## src/rtl/trap_unit.sv

```systemverilog
// Machine-mode trap/CSR responder: owns the M-mode CSR file, takes exceptions,
// interrupts and MRET from write-back, and redirects fetch with a flush handshake.
module trap_unit #(
    parameter logic [31:0] MTVEC_RESET = 32'h0000_0000,
    parameter int unsigned SYNC_STAGES = 2
) (
    input  logic        clk_i,
    input  logic        rst_i,
    input  logic        csr_req_i,
    input  logic [2:0]  csr_funct3_i,
    input  logic [11:0] csr_addr_i,
    input  logic [31:0] csr_wdata_i,
    output logic [31:0] csr_rdata_o,
    input  logic        exc_valid_i,
    input  logic [3:0]  exc_cause_i,
    input  logic [31:0] exc_pc_i,
    input  logic [31:0] exc_tval_i,
    input  logic        retire_i,
    input  logic [31:0] next_pc_i,
    input  logic        mret_i,
    input  logic        xint_meip_i,
    input  logic        xint_mtip_i,
    input  logic        xint_msip_i,
    output logic        flush_o,
    output logic [31:0] redirect_pc_o,
    input  logic        redirect_ack_i
);

    localparam logic [11:0] A_MSTATUS  = 12'h300;
    localparam logic [11:0] A_MIE      = 12'h304;
    localparam logic [11:0] A_MTVEC    = 12'h305;
    localparam logic [11:0] A_MSCRATCH = 12'h340;
    localparam logic [11:0] A_MEPC     = 12'h341;
    localparam logic [11:0] A_MCAUSE   = 12'h342;
    localparam logic [11:0] A_MTVAL    = 12'h343;
    localparam logic [11:0] A_MIP      = 12'h344;
    localparam logic [11:0] A_MCYCLE   = 12'hB00;
    localparam logic [11:0] A_MCYCLEH  = 12'hB80;
    localparam logic [11:0] A_MHARTID  = 12'hF14;

    localparam logic [1:0] OP_NONE = 2'd0;
    localparam logic [1:0] OP_RW   = 2'd1;
    localparam logic [1:0] OP_RS   = 2'd2;
    localparam logic [1:0] OP_RC   = 2'd3;

    typedef enum logic {ST_IDLE, ST_REDIRECT} state_t;

    state_t r_state;
    state_t w_state_next;

    logic [SYNC_STAGES-1:0][2:0] r_sync;
    logic [2:0]  w_sync;

    logic        r_mstatus_mie;
    logic        r_mstatus_mpie;
    logic [31:0] r_mie;
    logic [31:0] r_mtvec;
    logic [31:0] r_mscratch;
    logic [31:0] r_mepc;
    logic [31:0] r_mcause;
    logic [31:0] r_mtval;
    logic [63:0] r_mcycle;
    logic [31:0] r_redirect_pc;

    logic [31:0] w_mstatus;
    logic [31:0] w_mip;
    logic [31:0] w_csr_old;
    logic [31:0] w_csr_new;
    logic [1:0]  w_op;
    logic        w_mapped;
    logic        w_read_only;
    logic        w_csr_wr;
    logic        w_csr_illegal;
    logic        w_idle;
    logic        w_exc;
    logic [31:0] w_int_active;
    logic        w_int_take;
    logic        w_trap_take;
    logic        w_mret_take;
    logic        w_csr_commit;
    logic [3:0]  w_int_code;
    logic [31:0] w_tvec_base;
    logic [31:0] w_trap_cause;
    logic [31:0] w_trap_tval;
    logic [31:0] w_trap_epc;
    logic [31:0] w_trap_target;
    logic [63:0] w_mcycle_inc;

    // Interrupt synchronizer, one 3-bit word per stage: {meip, mtip, msip}
    always_ff @(posedge clk_i) begin
        if (!rst_i) begin
            r_sync <= '0;
        end else begin
            r_sync[0] <= {xint_meip_i, xint_mtip_i, xint_msip_i};
            for (int i = 1; i < int'(SYNC_STAGES); i++) begin
                r_sync[i] <= r_sync[i-1];
            end
        end
    end

    assign w_sync    = r_sync[SYNC_STAGES-1];
    assign w_mip     = {20'b0, w_sync[2], 3'b0, w_sync[1], 3'b0, w_sync[0], 3'b0};
    assign w_mstatus = {19'b0, 2'b11, 3'b0, r_mstatus_mpie, 3'b0, r_mstatus_mie, 3'b0};

    always_comb begin
        w_csr_old = '0;
        w_mapped  = 1'b1;
        case (csr_addr_i)
            A_MSTATUS:  w_csr_old = w_mstatus;
            A_MIE:      w_csr_old = r_mie;
            A_MTVEC:    w_csr_old = r_mtvec;
            A_MSCRATCH: w_csr_old = r_mscratch;
            A_MEPC:     w_csr_old = r_mepc;
            A_MCAUSE:   w_csr_old = r_mcause;
            A_MTVAL:    w_csr_old = r_mtval;
            A_MIP:      w_csr_old = w_mip;
            A_MCYCLE:   w_csr_old = r_mcycle[31:0];
            A_MCYCLEH:  w_csr_old = r_mcycle[63:32];
            A_MHARTID:  w_csr_old = '0;
            default:    w_mapped  = 1'b0;
        endcase
    end

    assign csr_rdata_o = w_csr_old;

    // Immediate forms differ only in where the operand came from
    always_comb begin
        w_op = OP_NONE;
        if (csr_req_i) begin
            case (csr_funct3_i)
                3'b001, 3'b101: w_op = OP_RW;
                3'b010, 3'b110: w_op = OP_RS;
                3'b011, 3'b111: w_op = OP_RC;
                default:        w_op = OP_NONE;
            endcase
        end
    end

    always_comb begin
        w_csr_new = w_csr_old;
        case (w_op)
            OP_RW:   w_csr_new = csr_wdata_i;
            OP_RS:   w_csr_new = w_csr_old | csr_wdata_i;
            OP_RC:   w_csr_new = w_csr_old & ~csr_wdata_i;
            default: w_csr_new = w_csr_old;
        endcase
    end

    assign w_read_only   = (csr_addr_i == A_MHARTID) || (csr_addr_i == A_MIP);
    assign w_csr_wr      = (w_op == OP_RW) || ((w_op != OP_NONE) && (csr_wdata_i != 32'd0));
    assign w_csr_illegal = (w_op != OP_NONE) && (!w_mapped || (w_read_only && w_csr_wr));

    assign w_idle       = (r_state == ST_IDLE);
    assign w_exc        = w_idle && (exc_valid_i || w_csr_illegal);
    assign w_int_active = r_mie & w_mip;
    assign w_int_take   = w_idle && !w_exc && retire_i && r_mstatus_mie && (w_int_active != 32'd0);
    assign w_trap_take  = w_exc || w_int_take;
    assign w_mret_take  = w_idle && !w_trap_take && mret_i;
    assign w_csr_commit = w_idle && !w_trap_take && w_csr_wr && !w_csr_illegal;

    always_comb begin
        if (w_int_active[11])     w_int_code = 4'd11;
        else if (w_int_active[3]) w_int_code = 4'd3;
        else                      w_int_code = 4'd7;
    end

    // A reported exception outranks a simultaneous illegal CSR access
    always_comb begin
        w_tvec_base = {r_mtvec[31:2], 2'b00};
        if (w_exc) begin
            w_trap_cause  = {28'b0, (exc_valid_i ? exc_cause_i : 4'd2)};
            w_trap_tval   = exc_valid_i ? exc_tval_i : 32'd0;
            w_trap_epc    = exc_pc_i;
            w_trap_target = w_tvec_base;
        end else begin
            w_trap_cause  = {1'b1, 27'b0, w_int_code};
            w_trap_tval   = 32'd0;
            w_trap_epc    = next_pc_i;
            w_trap_target = (r_mtvec[1:0] == 2'b01) ?
                            w_tvec_base + {26'b0, w_int_code, 2'b00} : w_tvec_base;
        end
    end

    always_ff @(posedge clk_i) begin
        if (!rst_i) begin
            r_mstatus_mie  <= 1'b0;
            r_mstatus_mpie <= 1'b0;
            r_mie          <= '0;
            r_mtvec        <= MTVEC_RESET;
            r_mscratch     <= '0;
            r_mepc         <= '0;
            r_mcause       <= '0;
            r_mtval        <= '0;
        end else begin
            if (w_csr_commit) begin
                case (csr_addr_i)
                    A_MSTATUS: begin
                        r_mstatus_mie  <= w_csr_new[3];
                        r_mstatus_mpie <= w_csr_new[7];
                    end
                    A_MIE:      r_mie      <= w_csr_new & 32'h0000_0888;
                    A_MTVEC:    r_mtvec    <= w_csr_new;
                    A_MSCRATCH: r_mscratch <= w_csr_new;
                    A_MEPC:     r_mepc     <= {w_csr_new[31:2], 2'b00};
                    A_MCAUSE:   r_mcause   <= w_csr_new;
                    A_MTVAL:    r_mtval    <= w_csr_new;
                    default: ;
                endcase
            end
            // Trap/MRET updates to mstatus come last so they win over a CSR write
            if (w_trap_take) begin
                r_mepc         <= {w_trap_epc[31:2], 2'b00};
                r_mcause       <= w_trap_cause;
                r_mtval        <= w_trap_tval;
                r_mstatus_mpie <= r_mstatus_mie;
                r_mstatus_mie  <= 1'b0;
            end else if (w_mret_take) begin
                r_mstatus_mie  <= r_mstatus_mpie;
                r_mstatus_mpie <= 1'b1;
            end
        end
    end

    assign w_mcycle_inc = r_mcycle + 64'd1;

    always_ff @(posedge clk_i) begin
        if (!rst_i) begin
            r_mcycle <= '0;
        end else begin
            r_mcycle[31:0]  <= (w_csr_commit && csr_addr_i == A_MCYCLE)  ? w_csr_new : w_mcycle_inc[31:0];
            r_mcycle[63:32] <= (w_csr_commit && csr_addr_i == A_MCYCLEH) ? w_csr_new : w_mcycle_inc[63:32];
        end
    end

    always_ff @(posedge clk_i) begin
        if (!rst_i) begin
            r_state       <= ST_IDLE;
            r_redirect_pc <= '0;
        end else begin
            r_state <= w_state_next;
            if (w_trap_take) begin
                r_redirect_pc <= w_trap_target;
            end else if (w_mret_take) begin
                r_redirect_pc <= r_mepc;
            end
        end
    end

    always_comb begin
        w_state_next = r_state;
        case (r_state)
            ST_IDLE:     if (w_trap_take || w_mret_take) w_state_next = ST_REDIRECT;
            ST_REDIRECT: if (redirect_ack_i) w_state_next = ST_IDLE;
            default:     w_state_next = ST_IDLE;
        endcase
    end

    assign flush_o       = (r_state == ST_REDIRECT);
    assign redirect_pc_o = r_redirect_pc;

endmodule

```

## config.mk

```make
export PLATFORM = ihp-sg13g2
export DESIGN_NAME = trap_unit
export DESIGN_NICKNAME = d
export VERILOG_FILES = /design/src/rtl/trap_unit.sv
export SDC_FILE = /design/constraint.sdc
export NUM_CORES = 1
export LEC_CHECK = 0
export ABC_AREA = 0
export ABC_CLOCK_PERIOD_IN_PS = 2150
export BUFFER_PORTS_ARGS = -buffer_cell sg13g2_buf_4
export CAP_MARGIN = 10
export CORE_AREA = 25 25 238 283
export DETAILED_ROUTE_END_ITERATION = 10
export DIE_AREA = 0 0 263 308
export PLACE_DENSITY = 0.91
export SKIP_CTS_REPAIR_TIMING = 1
export SYNTH_ARGS = -nofsm -noshare
export SYNTH_HDL_FRONTEND = slang
export SYNTH_SLANG_ARGS = --single-unit
export TNS_END_PERCENT = 10
```

## constraint.sdc

```tcl
create_clock -name clk_i -period 2.15 [get_ports clk_i]
set_input_delay 0.3225 -clock clk_i [delete_from_list [all_inputs] [get_ports clk_i]]
set_output_delay 0.3225 -clock clk_i [all_outputs]
set_load 0.01 [all_outputs]
```

==> results of run 1 <==
[worst max-delay path, stage by stage]
cell      delay, ns
buf_4          0.06
nor4_2         0.18
buf_2          0.13
nand4_1        0.14
buf_2          0.12
or4_1          0.23
a221oi_1       0.24
buf_4          0.17
buf_8          0.08
buf_1          0.08
and4_2         0.23
buf_4          0.14
nor2_1         0.06
nor3_1         0.14
[worst max-delay path by stage]
stage / to / slack, ns
6_report: r_mcycle[43]$_SDFF_PN0_ / -0.02
5_1_grt: csr_rdata_o[31] / -0.07
4_1_cts: r_mtval[11]$_SDFFE_PN0P_ / -0.30
3_5_place_dp: r_mtval[11]$_SDFFE_PN0P_ / -0.52
3_3_place_gp: r_mcycle[27]$_SDFF_PN0_ / -0.38
2_1_floorplan: r_mcycle[22]$_SDFF_PN0_ / 0.19
[final cells by class]
cell class | count | area share
multi-input combinational | 1551 | 0.397
tie | 266 | 0.0474
sequential | 264 | 0.318
clock buffer | 49 | 0.0498
timing repair buffer | 626 | 0.186
inverter | 17 | 0.00227
[metrics by stage]
stage	power, mW	cells	TNS [ns]	cell area (um^2)
floorplan	7.67	2420	0	34100
global route	13.2	2773	-0.776	40700
global placement	8.26	2717	-60.30	38500
CTS	12.9	2769	-23.72	40600
detailed placement	8.33	2720	-72.76	38500
finish	13.0	2773	-0.0601	40700
[report_power, final]
group | internal (mW) | switching, mW
combinational | 0.637 | 0.800
sequential | 6.87 | 0.106
clock | 3.00 | 1.62
[cell usage after synthesis (2+ instances only)]
master | instances | share of area
dfrbpq_1 | 264 | 0.40
a21oi_1 | 243 | 0.068
nand2_1 | 222 | 0.050
o21ai_1 | 185 | 0.052
buf_1 | 168 | 0.038
a22oi_1 | 138 | 0.046
mux2_1 | 113 | 0.064
buf_2 | 106 | 0.030
nor2_1 | 85 | 0.019
nand3_1 | 79 | 0.022
nand2b_1 | 72 | 0.020
and2_1 | 67 | 0.019
nor3_1 | 41 | 0.012
xnor2_1 | 41 | 0.018
xor2_1 | 36 | 0.016
a221oi_1 | 34 | 0.015
and3_1 | 34 | 0.013
buf_4 | 33 | 0.015
nand3b_1 | 32 | 0.013
nand4_1 | 32 | 0.011
nor4_1 | 20 | 0.0068
inv_1 | 17 | 0.0029
nor2b_1 | 16 | 0.0045
buf_8 | 13 | 0.0095
a21o_1 | 11 | 0.0043
and4_1 | 10 | 0.0045
or2_1 | 9 | 0.0025
nor4_2 | 8 | 0.0054
or4_1 | 7 | 0.0032
nor3_2 | 6 | 0.0030
mux4_1 | 3 | 0.0035
or3_1 | 3 | 0.0012
buf_16 | 2 | 0.0028
nand2_2 | 2 | 0.00068
[cell families after synthesis]
logic type	Yosys count
other	2
and+or+nand+nor	747
muxes	116
xor gates and xnor gates	77
AOI/OAI and AO/OA	611
buffers and inverters	339
DFF	264
[cells in the final DEF (no fill, tap or decap), drive strengths merged]
cell type / netlist / layout
a21o: 11 / 11
a21oi: 243 / 243
a221oi: 34 / 34
a22oi: 138 / 138
and2: 67 / 67
and3: 35 / 35
and4: 10 / 10
buf: 322 / 675
dfrbpq: 264 / 264
inv: 17 / 17
mux2: 113 / 113
mux4: 3 / 3
nand2: 224 / 224
nand2b: 72 / 72
nand3: 79 / 79
nand3b: 32 / 32
nand4: 32 / 32
nor2: 86 / 86
nor2b: 16 / 16
nor3: 47 / 47
nor4: 28 / 28
o21ai: 185 / 185
or2: 9 / 9
or3: 3 / 3
or4: 7 / 7
tiehi: 1 / 264
tielo: 1 / 2
xnor2: 41 / 41
xor2: 36 / 36
[flip-flops by register name, indices dropped and copies added, names as in the netlist]
signal	count
r_mstatus_mie	1
r_mepc	30
r_mstatus_mpie	1
r_mscratch	32
r_mie	3
redirect_pc_o	30
r_mcause	32
r_mtvec	32
r_mtval	32
w_sync	3
r_sync	3
flush_o	1
r_mcycle	64
[routing by layer]
layer	vias up	wire length, um
Metal5	-	497
Metal1	8735	-
Metal3	2214	40700
Metal4	93	17800
Metal2	9376	43900
==> results.toml, run 1 <==
[outcome]
status = "complete, but fails checks"
violations = "setup timing"

[synth]
synth_compound_area_frac = 0.187
yosys-mux-area-fraction = 0.0672
synth_seq_cells = 264
netlist_area_um2 = 32200
avgSynthCellArea_um2 = 14.9
synth-simple-area-share = 0.212
ys_seq_area_frac = 0.402
synthXorXnorAreaFrac = 0.0347
synth_comb_area_leader = "simple AND/OR/NAND/NOR gates"
ys.flop_type = "dfrbpq_1"
syn_inst = 2156
ys_warn_count = 1
ys_types = 38

[clocking]
cts_root_buffer = "buf_8"
insertion_delay_ns = 0.32
cts_tree = "built"
clockBufferDepth = 3
cts.clk_slew.worst_paths_ns = 0.03
clock_sinks = 264
numCtsBuffers = 42
cts-htree-levels = 3

[floorplan]
num_tap_cells = 0
die-width_um = 263
die_area_um2 = 81000
die_height_um = 308
fp-row-count = 67
core_um2 = 53700
start_util = 0.599
io_pins = 222

[pwr]
worst_ir_drop_vdd_mv = 6.38
p_leak_nw = 1200
power_per_cell_area_nw_per_um2 = 320

[grt]
grt_usage = 0.162
grt_pass1_wl_mm = 149
antenna_found_initial = 0
grt-ovfl-total = 0
grt_max_degree = 9
metal4_usage = 0.0485
grt.busiest_layer = "Metal2"
grt_pass1_vias = 18900
grtUsagemetal3 = 0.224
metal2_usage = 0.399

[timing]
slew_headroom = 0.781
max_freq_ghz = 0.460
finalWorstSetupSlack_ns = -0.0217
clock_skew_ns = 0.0155
fin_crit_sh = 1.01
fin_crit_ns = 2.17
rsz0062_at_grt = "true"
worst_pin_slew_ns = 0.550
drv_fanout = 0
drv_slew = 0
hold_viol_final = 0
timing.hold.ws_ns = 0.173
finalSetupViolations = 5

[layout]
fillCellCount = 1928
final_core_util = 0.758
antenna_cells = 0
register_area_um2 = 12900
multiInputGateArea_um2 = 16200
drive_above_1_share = 0.166
final_net_count = 2925
area_delta_synth_final_pct = 26.4

[drt]
wl_mm = 103
via_count = 20400
route.detailed.drc = 0
drt_iter0_markers = 3027
wl_per_cell_um = 37.1
final_antenna_net_count = 0
firstDrtPassIters = 6
viasPerCell = 7.36

[min_path]
hold_end = "r_sync[1]$_SDFF_PN0_"
hold_path_class = "primary input to register"
min-delay-start = "xint_mtip_i"
hold_depth = 2

[setup_path]
r2r_end = "r_mcycle[43]$_SDFF_PN0_"
critPathCaptureType = "register"
crit_required_ns = 2.31
crit_start = "csr_wdata_i[27]"
reg2reg_depth = 12
critPathKind = "primary input to register"
rrSetupSlack_ns = 0.11
crit_arrival_ns = 2.33
timing.rr.start = "w_sync[2]$_SDFF_PN0_"
cp_max_fo = 8
cp-start-kind = "primary input"

[place]
preCtsSetupSlack_ns = -0.522
gp_congestion = 0.553
portBuffers = 214
hpwlAfterDp_mm = 74.1

[flow_run]
max_cap_viol_count = 0
No activity file was read; power rests on OpenSTA's default activity.
==> inputs of run 2 (changes only) <==
--- a/config.mk
+++ b/config.mk
@@ -6,7 +6,7 @@
 export NUM_CORES = 1
 export LEC_CHECK = 0
 export ABC_AREA = 0
-export ABC_CLOCK_PERIOD_IN_PS = 2150
+export ABC_CLOCK_PERIOD_IN_PS = 2700
 export BUFFER_PORTS_ARGS = -buffer_cell sg13g2_buf_4
 export CAP_MARGIN = 10
 export CORE_AREA = 25 25 238 283
==> constraint.sdc (replaced) <==
create_clock -name clk_i -period 2.7 [get_ports clk_i]
set_input_delay 0.405 -clock clk_i [delete_from_list [all_inputs] [get_ports clk_i]]
set_output_delay 0.405 -clock clk_i [all_outputs]
set_load 0.01 [all_outputs]
==> run 2 against run 1 <==
The flow now finishes without violations; largest power group unchanged; cell count shrank 3.0%; non-clock buffer count shrank 82; critical endpoint is now csr_rdata_o[6]; clock power shrank 21%; combinational power shrank 31%; critical path type is now primary input to output pin; first-iteration DRC count shrank 30%; design area shrank 4.1%.
==> results.toml, run 2 (synthesis results as in run 1) <==
[setup_path]
reg2reg_depth = 8
rrSetupSlack_ns = 0.47
cp_max_fo = 8
worstPathCellList = "buf_4 -> nand3b_1 -> buf_1 -> nor4_1 -> buf_1 -> buf_1 -> nand2_1 -> nand3_1 -> buf_4"
timing.rr.start = "r_mcycle[0]$_SDFF_PN0_"
crit_arrival_ns = 2.12
crit_required_ns = 2.30
crit_top_cell = "buf_1"
cpPeakStageDelay_ns = 0.39
crit_start = "csr_addr_i[5]"
cp-start-kind = "primary input"
crit_buf_inv = 5
path_delay_family = "simple AND/OR/NAND/NOR gates"
slowest_stage = "nor4_1"
critPathKind = "primary input to output pin"
critPathCaptureType = "output pin"
r2r_end = "r_mcycle[50]$_SDFF_PN0_"

[drt]
drt_iter0_markers = 2130
route.detailed.drc = 0
final_antenna_net_count = 0
wl_per_cell_um = 33.9
via_count = 18800
viasPerCell = 7.00
wl_mm = 91.3
firstDrtPassIters = 5

[clocking]
numCtsBuffers = 42
clock_sinks = 264
cts_tree = "built"
clockBufferDepth = 3
cts.clk_slew.worst_paths_ns = 0.03
cts-htree-levels = 3
insertion_delay_ns = 0.31
cts_root_buffer = "buf_8"

[floorplan]
io_pins = 222
die-width_um = 263
num_tap_cells = 0
die_height_um = 308
start_util = 0.599
core_um2 = 53700
die_area_um2 = 81000
fp-row-count = 67

[min_path]
hold_depth = 2
min-delay-start = "xint_mtip_i"
hold_end = "r_sync[1]$_SDFF_PN0_"
hold_path_class = "primary input to register"

[grt]
grt-ovfl-total = 0
grt_max_degree = 9
grt_usage = 0.145
grt_pass1_wl_mm = 135
grt_pass1_vias = 17600
antenna_found_initial = 0

[place]
gp_congestion = 0.555
portBuffers = 214
hpwlAfterDp_mm = 70.7

[pwr]
p_leak_nw = 1240
power_per_cell_area_nw_per_um2 = 261
worst_ir_drop_vdd_mv = 3.59

[timing]
rsz0062_at_grt = "false"
max_freq_ghz = 0.396
drv_fanout = 0
worst_pin_slew_ns = 0.546
fin_crit_sh = 0.936
fin_crit_ns = 2.53
finalSetupViolations = 0
clock_skew_ns = 0.00821
timing.hold.ws_ns = 0.246
slew_headroom = 0.782
setup_tns_ns = 0
hold_viol_final = 0
drv_slew = 0

[layout]
antenna_cells = 0
drive_above_1_share = 0.137
final_cell_mix = "dfrbpq_1 (264), tiehi (264), a21oi_1 (243)"
multiInputGateArea_um2 = 16100
fillCellCount = 2165
area_delta_synth_final_pct = 21.1
final_core_util = 0.726
final_net_count = 2843
register_area_um2 = 12900
regMostFlops = "r_mcycle"
largest_reg_flops = 64

[flow_run]
max_cap_viol_count = 0

[outcome]
status = "finished, final reports clean"
[run 2: changes by cell type in the layout (fill, tap and decap cells not counted), sizes merged]
cell	previous run	this run
buf	675	593
[run 2: worst max-delay path by stage]
stage / end / cells after the start / slack (ns)
6_report: csr_rdata_o[6] / 9 / 0.17
5_1_grt: csr_rdata_o[8] / 9 / 0.13
3_3_place_gp: r_mcycle[10]$_SDFF_PN0_ / 12 / 0.12
2_1_floorplan: r_mcycle[22]$_SDFF_PN0_ / 16 / 0.65
3_5_place_dp: r_mcycle[10]$_SDFF_PN0_ / 12 / 0.1
4_1_cts: csr_rdata_o[6] / 9 / 0.26
[run 2: layout make-up]
| type | instances | area share |
|---|---|---|
| multi-input cells | 1551 | 0.413 |
| flip-flops and latches | 264 | 0.331 |
| repair buffers | 544 | 0.152 |
| clock buffers | 49 | 0.0519 |
| tie cells | 266 | 0.0495 |
| inverters | 17 | 0.00237 |
[run 2: worst register-to-register path: cells and delay by family, from the launching register on]
family        cells  stage delay, ns
xor+xnor          1            0.12
flops             1            0.26
simple gates      7            1.69
[run 2: routing by layer]
metal   wire (um)  track usage
Metal4      12300       0.0312
Metal2      40700        0.356
Metal3      38200        0.211
Metal5        205            0
[run 2: report_power, final]
| part | total, mW | internal (mW) | switching [mW] |
|---|---|---|---|
| registers | 5.55 | 5.47 | 0.0817 |
| clock network | 3.63 | 2.39 | 1.24 |
| logic | 0.996 | 0.414 | 0.582 |
[run 2: per-stage QoR]
stage,setup slack [ns],instances,instance area (um^2),total power [mW]
final,0.172,2691,39000,10.2
after global routing,0.134,2691,39000,10.4
after CTS,0.260,2691,39000,10.1
after detailed placement,0.0987,2642,37000,6.53
after global placement,0.121,2642,37000,6.48
after floorplan,0.653,2420,34100,6.11
==> inputs of run 3 (changes only) <==
--- a/config.mk
+++ b/config.mk
@@ -9,10 +9,12 @@
 export ABC_CLOCK_PERIOD_IN_PS = 2700
 export BUFFER_PORTS_ARGS = -buffer_cell sg13g2_buf_4
 export CAP_MARGIN = 10
-export CORE_AREA = 25 25 238 283
+export CELL_PAD_IN_SITES_DETAIL_PLACEMENT = 0
+export CELL_PAD_IN_SITES_GLOBAL_PLACEMENT = 2
+export CORE_AREA = 25 25 279 333
 export DETAILED_ROUTE_END_ITERATION = 10
-export DIE_AREA = 0 0 263 308
-export PLACE_DENSITY = 0.91
+export DIE_AREA = 0 0 304 358
+export PLACE_DENSITY = 0.95
 export SKIP_CTS_REPAIR_TIMING = 1
 export SYNTH_ARGS = -nofsm -noshare
 export SYNTH_HDL_FRONTEND = slang
==> run 3 against run 2 <==
Wire length down 4.4%; register-to-register slack worse by 0.04 ns; hold slack better by 0.014 ns; non-clock buffer count up 15; clock skew down 0.0030 ns; design area up 1.9%; worst setup slack better by 0.18 ns; critical endpoint is now r_mcycle[29]$_SDFF_PN0_.
==> results.toml, run 3 (synthesis results as in run 1) <==
[layout]
register_area_um2 = 12900
final_net_count = 2858
regMostFlops = "r_mcycle"
area_delta_synth_final_pct = 23.5
layoutNonFillerInstCount = 2706
multiInputGateArea_um2 = 16100
drive_above_1_share = 0.145
antenna_cells = 0
final_cell_mix = "dfrbpq_1 (264), tiehi (264), buf_4 (244)"
final_core_util = 0.513
fillCellCount = 4462
largest_reg_flops = 64

[timing]
clock_skew_ns = 0.00517
finalWorstSetupSlack_ns = 0.349
fin_crit_ns = 2.35
rsz0062_at_grt = "false"
setup_tns_ns = 0
max_freq_ghz = 0.425
finalSetupViolations = 0
slew_headroom = 0.785
drv_slew = 0
worst_pin_slew_ns = 0.540
drv_fanout = 0
fin_crit_sh = 0.871
hold_viol_final = 0

[drt]
wl_metal4_mm = 2.69
viasPerCell = 6.21
drt-metal2-wl_mm = 42.1
wl_per_cell_um = 32.3
dr_wl_metal3_mm = 42.5
firstDrtPassIters = 5
final_antenna_net_count = 0
route.detailed.drc = 0
via_count = 16800
drt_iter0_markers = 907
wl_mm = 87.3

[pwr]
comb_power_share = 0.096
worst_ir_drop_vdd_mv = 31.6
p_sw_mw = 1.90
p_leak_nw = 2610
p_sw_frac = 0.182
p_clk_frac = 0.374
p_int_mw = 8.57
p_total_mw = 10.5
power_frac_seq = 0.530
power_per_cell_area_nw_per_um2 = 263

[floorplan]
num_tap_cells = 0
die-width_um = 304
io_pins = 222
core_um2 = 77600
fp-row-count = 81
die_area_um2 = 109000
start_util = 0.415
die_height_um = 358

[place]
portBuffers = 214
gp_congestion = 0.543
preCtsSetupSlack_ns = 0.106
dp.cells = 2657
hpwlAfterDp_mm = 73.0

[grt]
grt_max_degree = 9
grt_usage = 0.103
grt_pass1_wl_mm = 128
grt-ovfl-total = 0
antenna_found_initial = 0
grt_pass1_vias = 17000

[setup_path]
cp_max_fo = 8
critPathKind = "primary input to register"
cp-start-kind = "primary input"
crit_arrival_ns = 2.51
reg2reg_depth = 8
rrSetupSlack_ns = 0.43
crit_required_ns = 2.85
critPathCaptureType = "register"

[clocking]
clockBufferDepth = 3
cts.clk_slew.worst_paths_ns = 0.02
insertion_delay_ns = 0.27
cts_tree = "built"
numCtsBuffers = 42
cts-htree-levels = 3
cts_root_buffer = "buf_16"
clock_sinks = 264

[outcome]
status = "finished, final reports clean"

[min_path]
hold_depth = 1
hold_path_class = "register to register"

[flow_run]
max_cap_viol_count = 0
==> run 3: cell types whose count changed in the layout (fill, tap and decap cells not counted) <==
cell and change:
buf_2 -9, buf_1 -9, buf_4 +8, buf_8 +16, buf_16 +9
==> run 3: worst paths after layout <==
check,from,endpoint
max,csr_addr_i[5],r_mcycle[29]$_SDFF_PN0_
min,r_sync[0]$_SDFF_PN0_,w_sync[0]$_SDFF_PN0_
max reg2reg,r_mcycle[5]$_SDFF_PN0_,r_mcycle[50]$_SDFF_PN0_
min reg2reg,r_sync[0]$_SDFF_PN0_,w_sync[0]$_SDFF_PN0_
==> run 3: stage by stage <==
step	hold slack, ns	instance area [um^2]
5_1_grt	0.232	39800
4_1_cts	0.236	39800
6_report	0.260	39800
3_3_place_gp	0.253	37600
2_1_floorplan	0.249	34100
3_5_place_dp	0.254	37600
==> run 3: power by group through the flow <==
stage / Sequential (mW) / Combinational (mW) / Clock [mW]
CTS: 5.55 / 1.00 / 3.92
global placement: 5.59 / 0.978 / 0
global route: 5.56 / 1.10 / 4.07
finish: 5.55 / 1.01 / 3.91
floorplan: 5.56 / 0.555 / 0
detailed placement: 5.59 / 0.994 / 0
==> run 3: worst max-delay path, cell delays in order <==
cell	delay, ns
buf_4	0.05
nand3b_1	0.24
buf_1	0.21
nor2_2	0.20
nand3_1	0.13
and3_2	0.16
a221oi_1	0.18
buf_1	0.20
nand4_1	0.20
buf_4	0.15
buf_4	0.12
mux2_1	0.15
and2_1	0.10
==> run 3: layer usage <==
layer,global-route usage,part of all wire,up-vias
Metal5,0,0.00030,-
Metal4,0.00130,0.031,4
Metal3,0.178,0.49,486
Metal2,0.241,0.48,7711
Metal1,-,-,8606
==> run 3: cell type report <==
class                           count  share of cell area
Timing Repair Buffer              559               0.163
Clock buffer                       49              0.0559
Inverter                           17             0.00233
Tie cell                          266              0.0485
Sequential cell                   264               0.325
Multi-Input combinational cell   1551               0.405
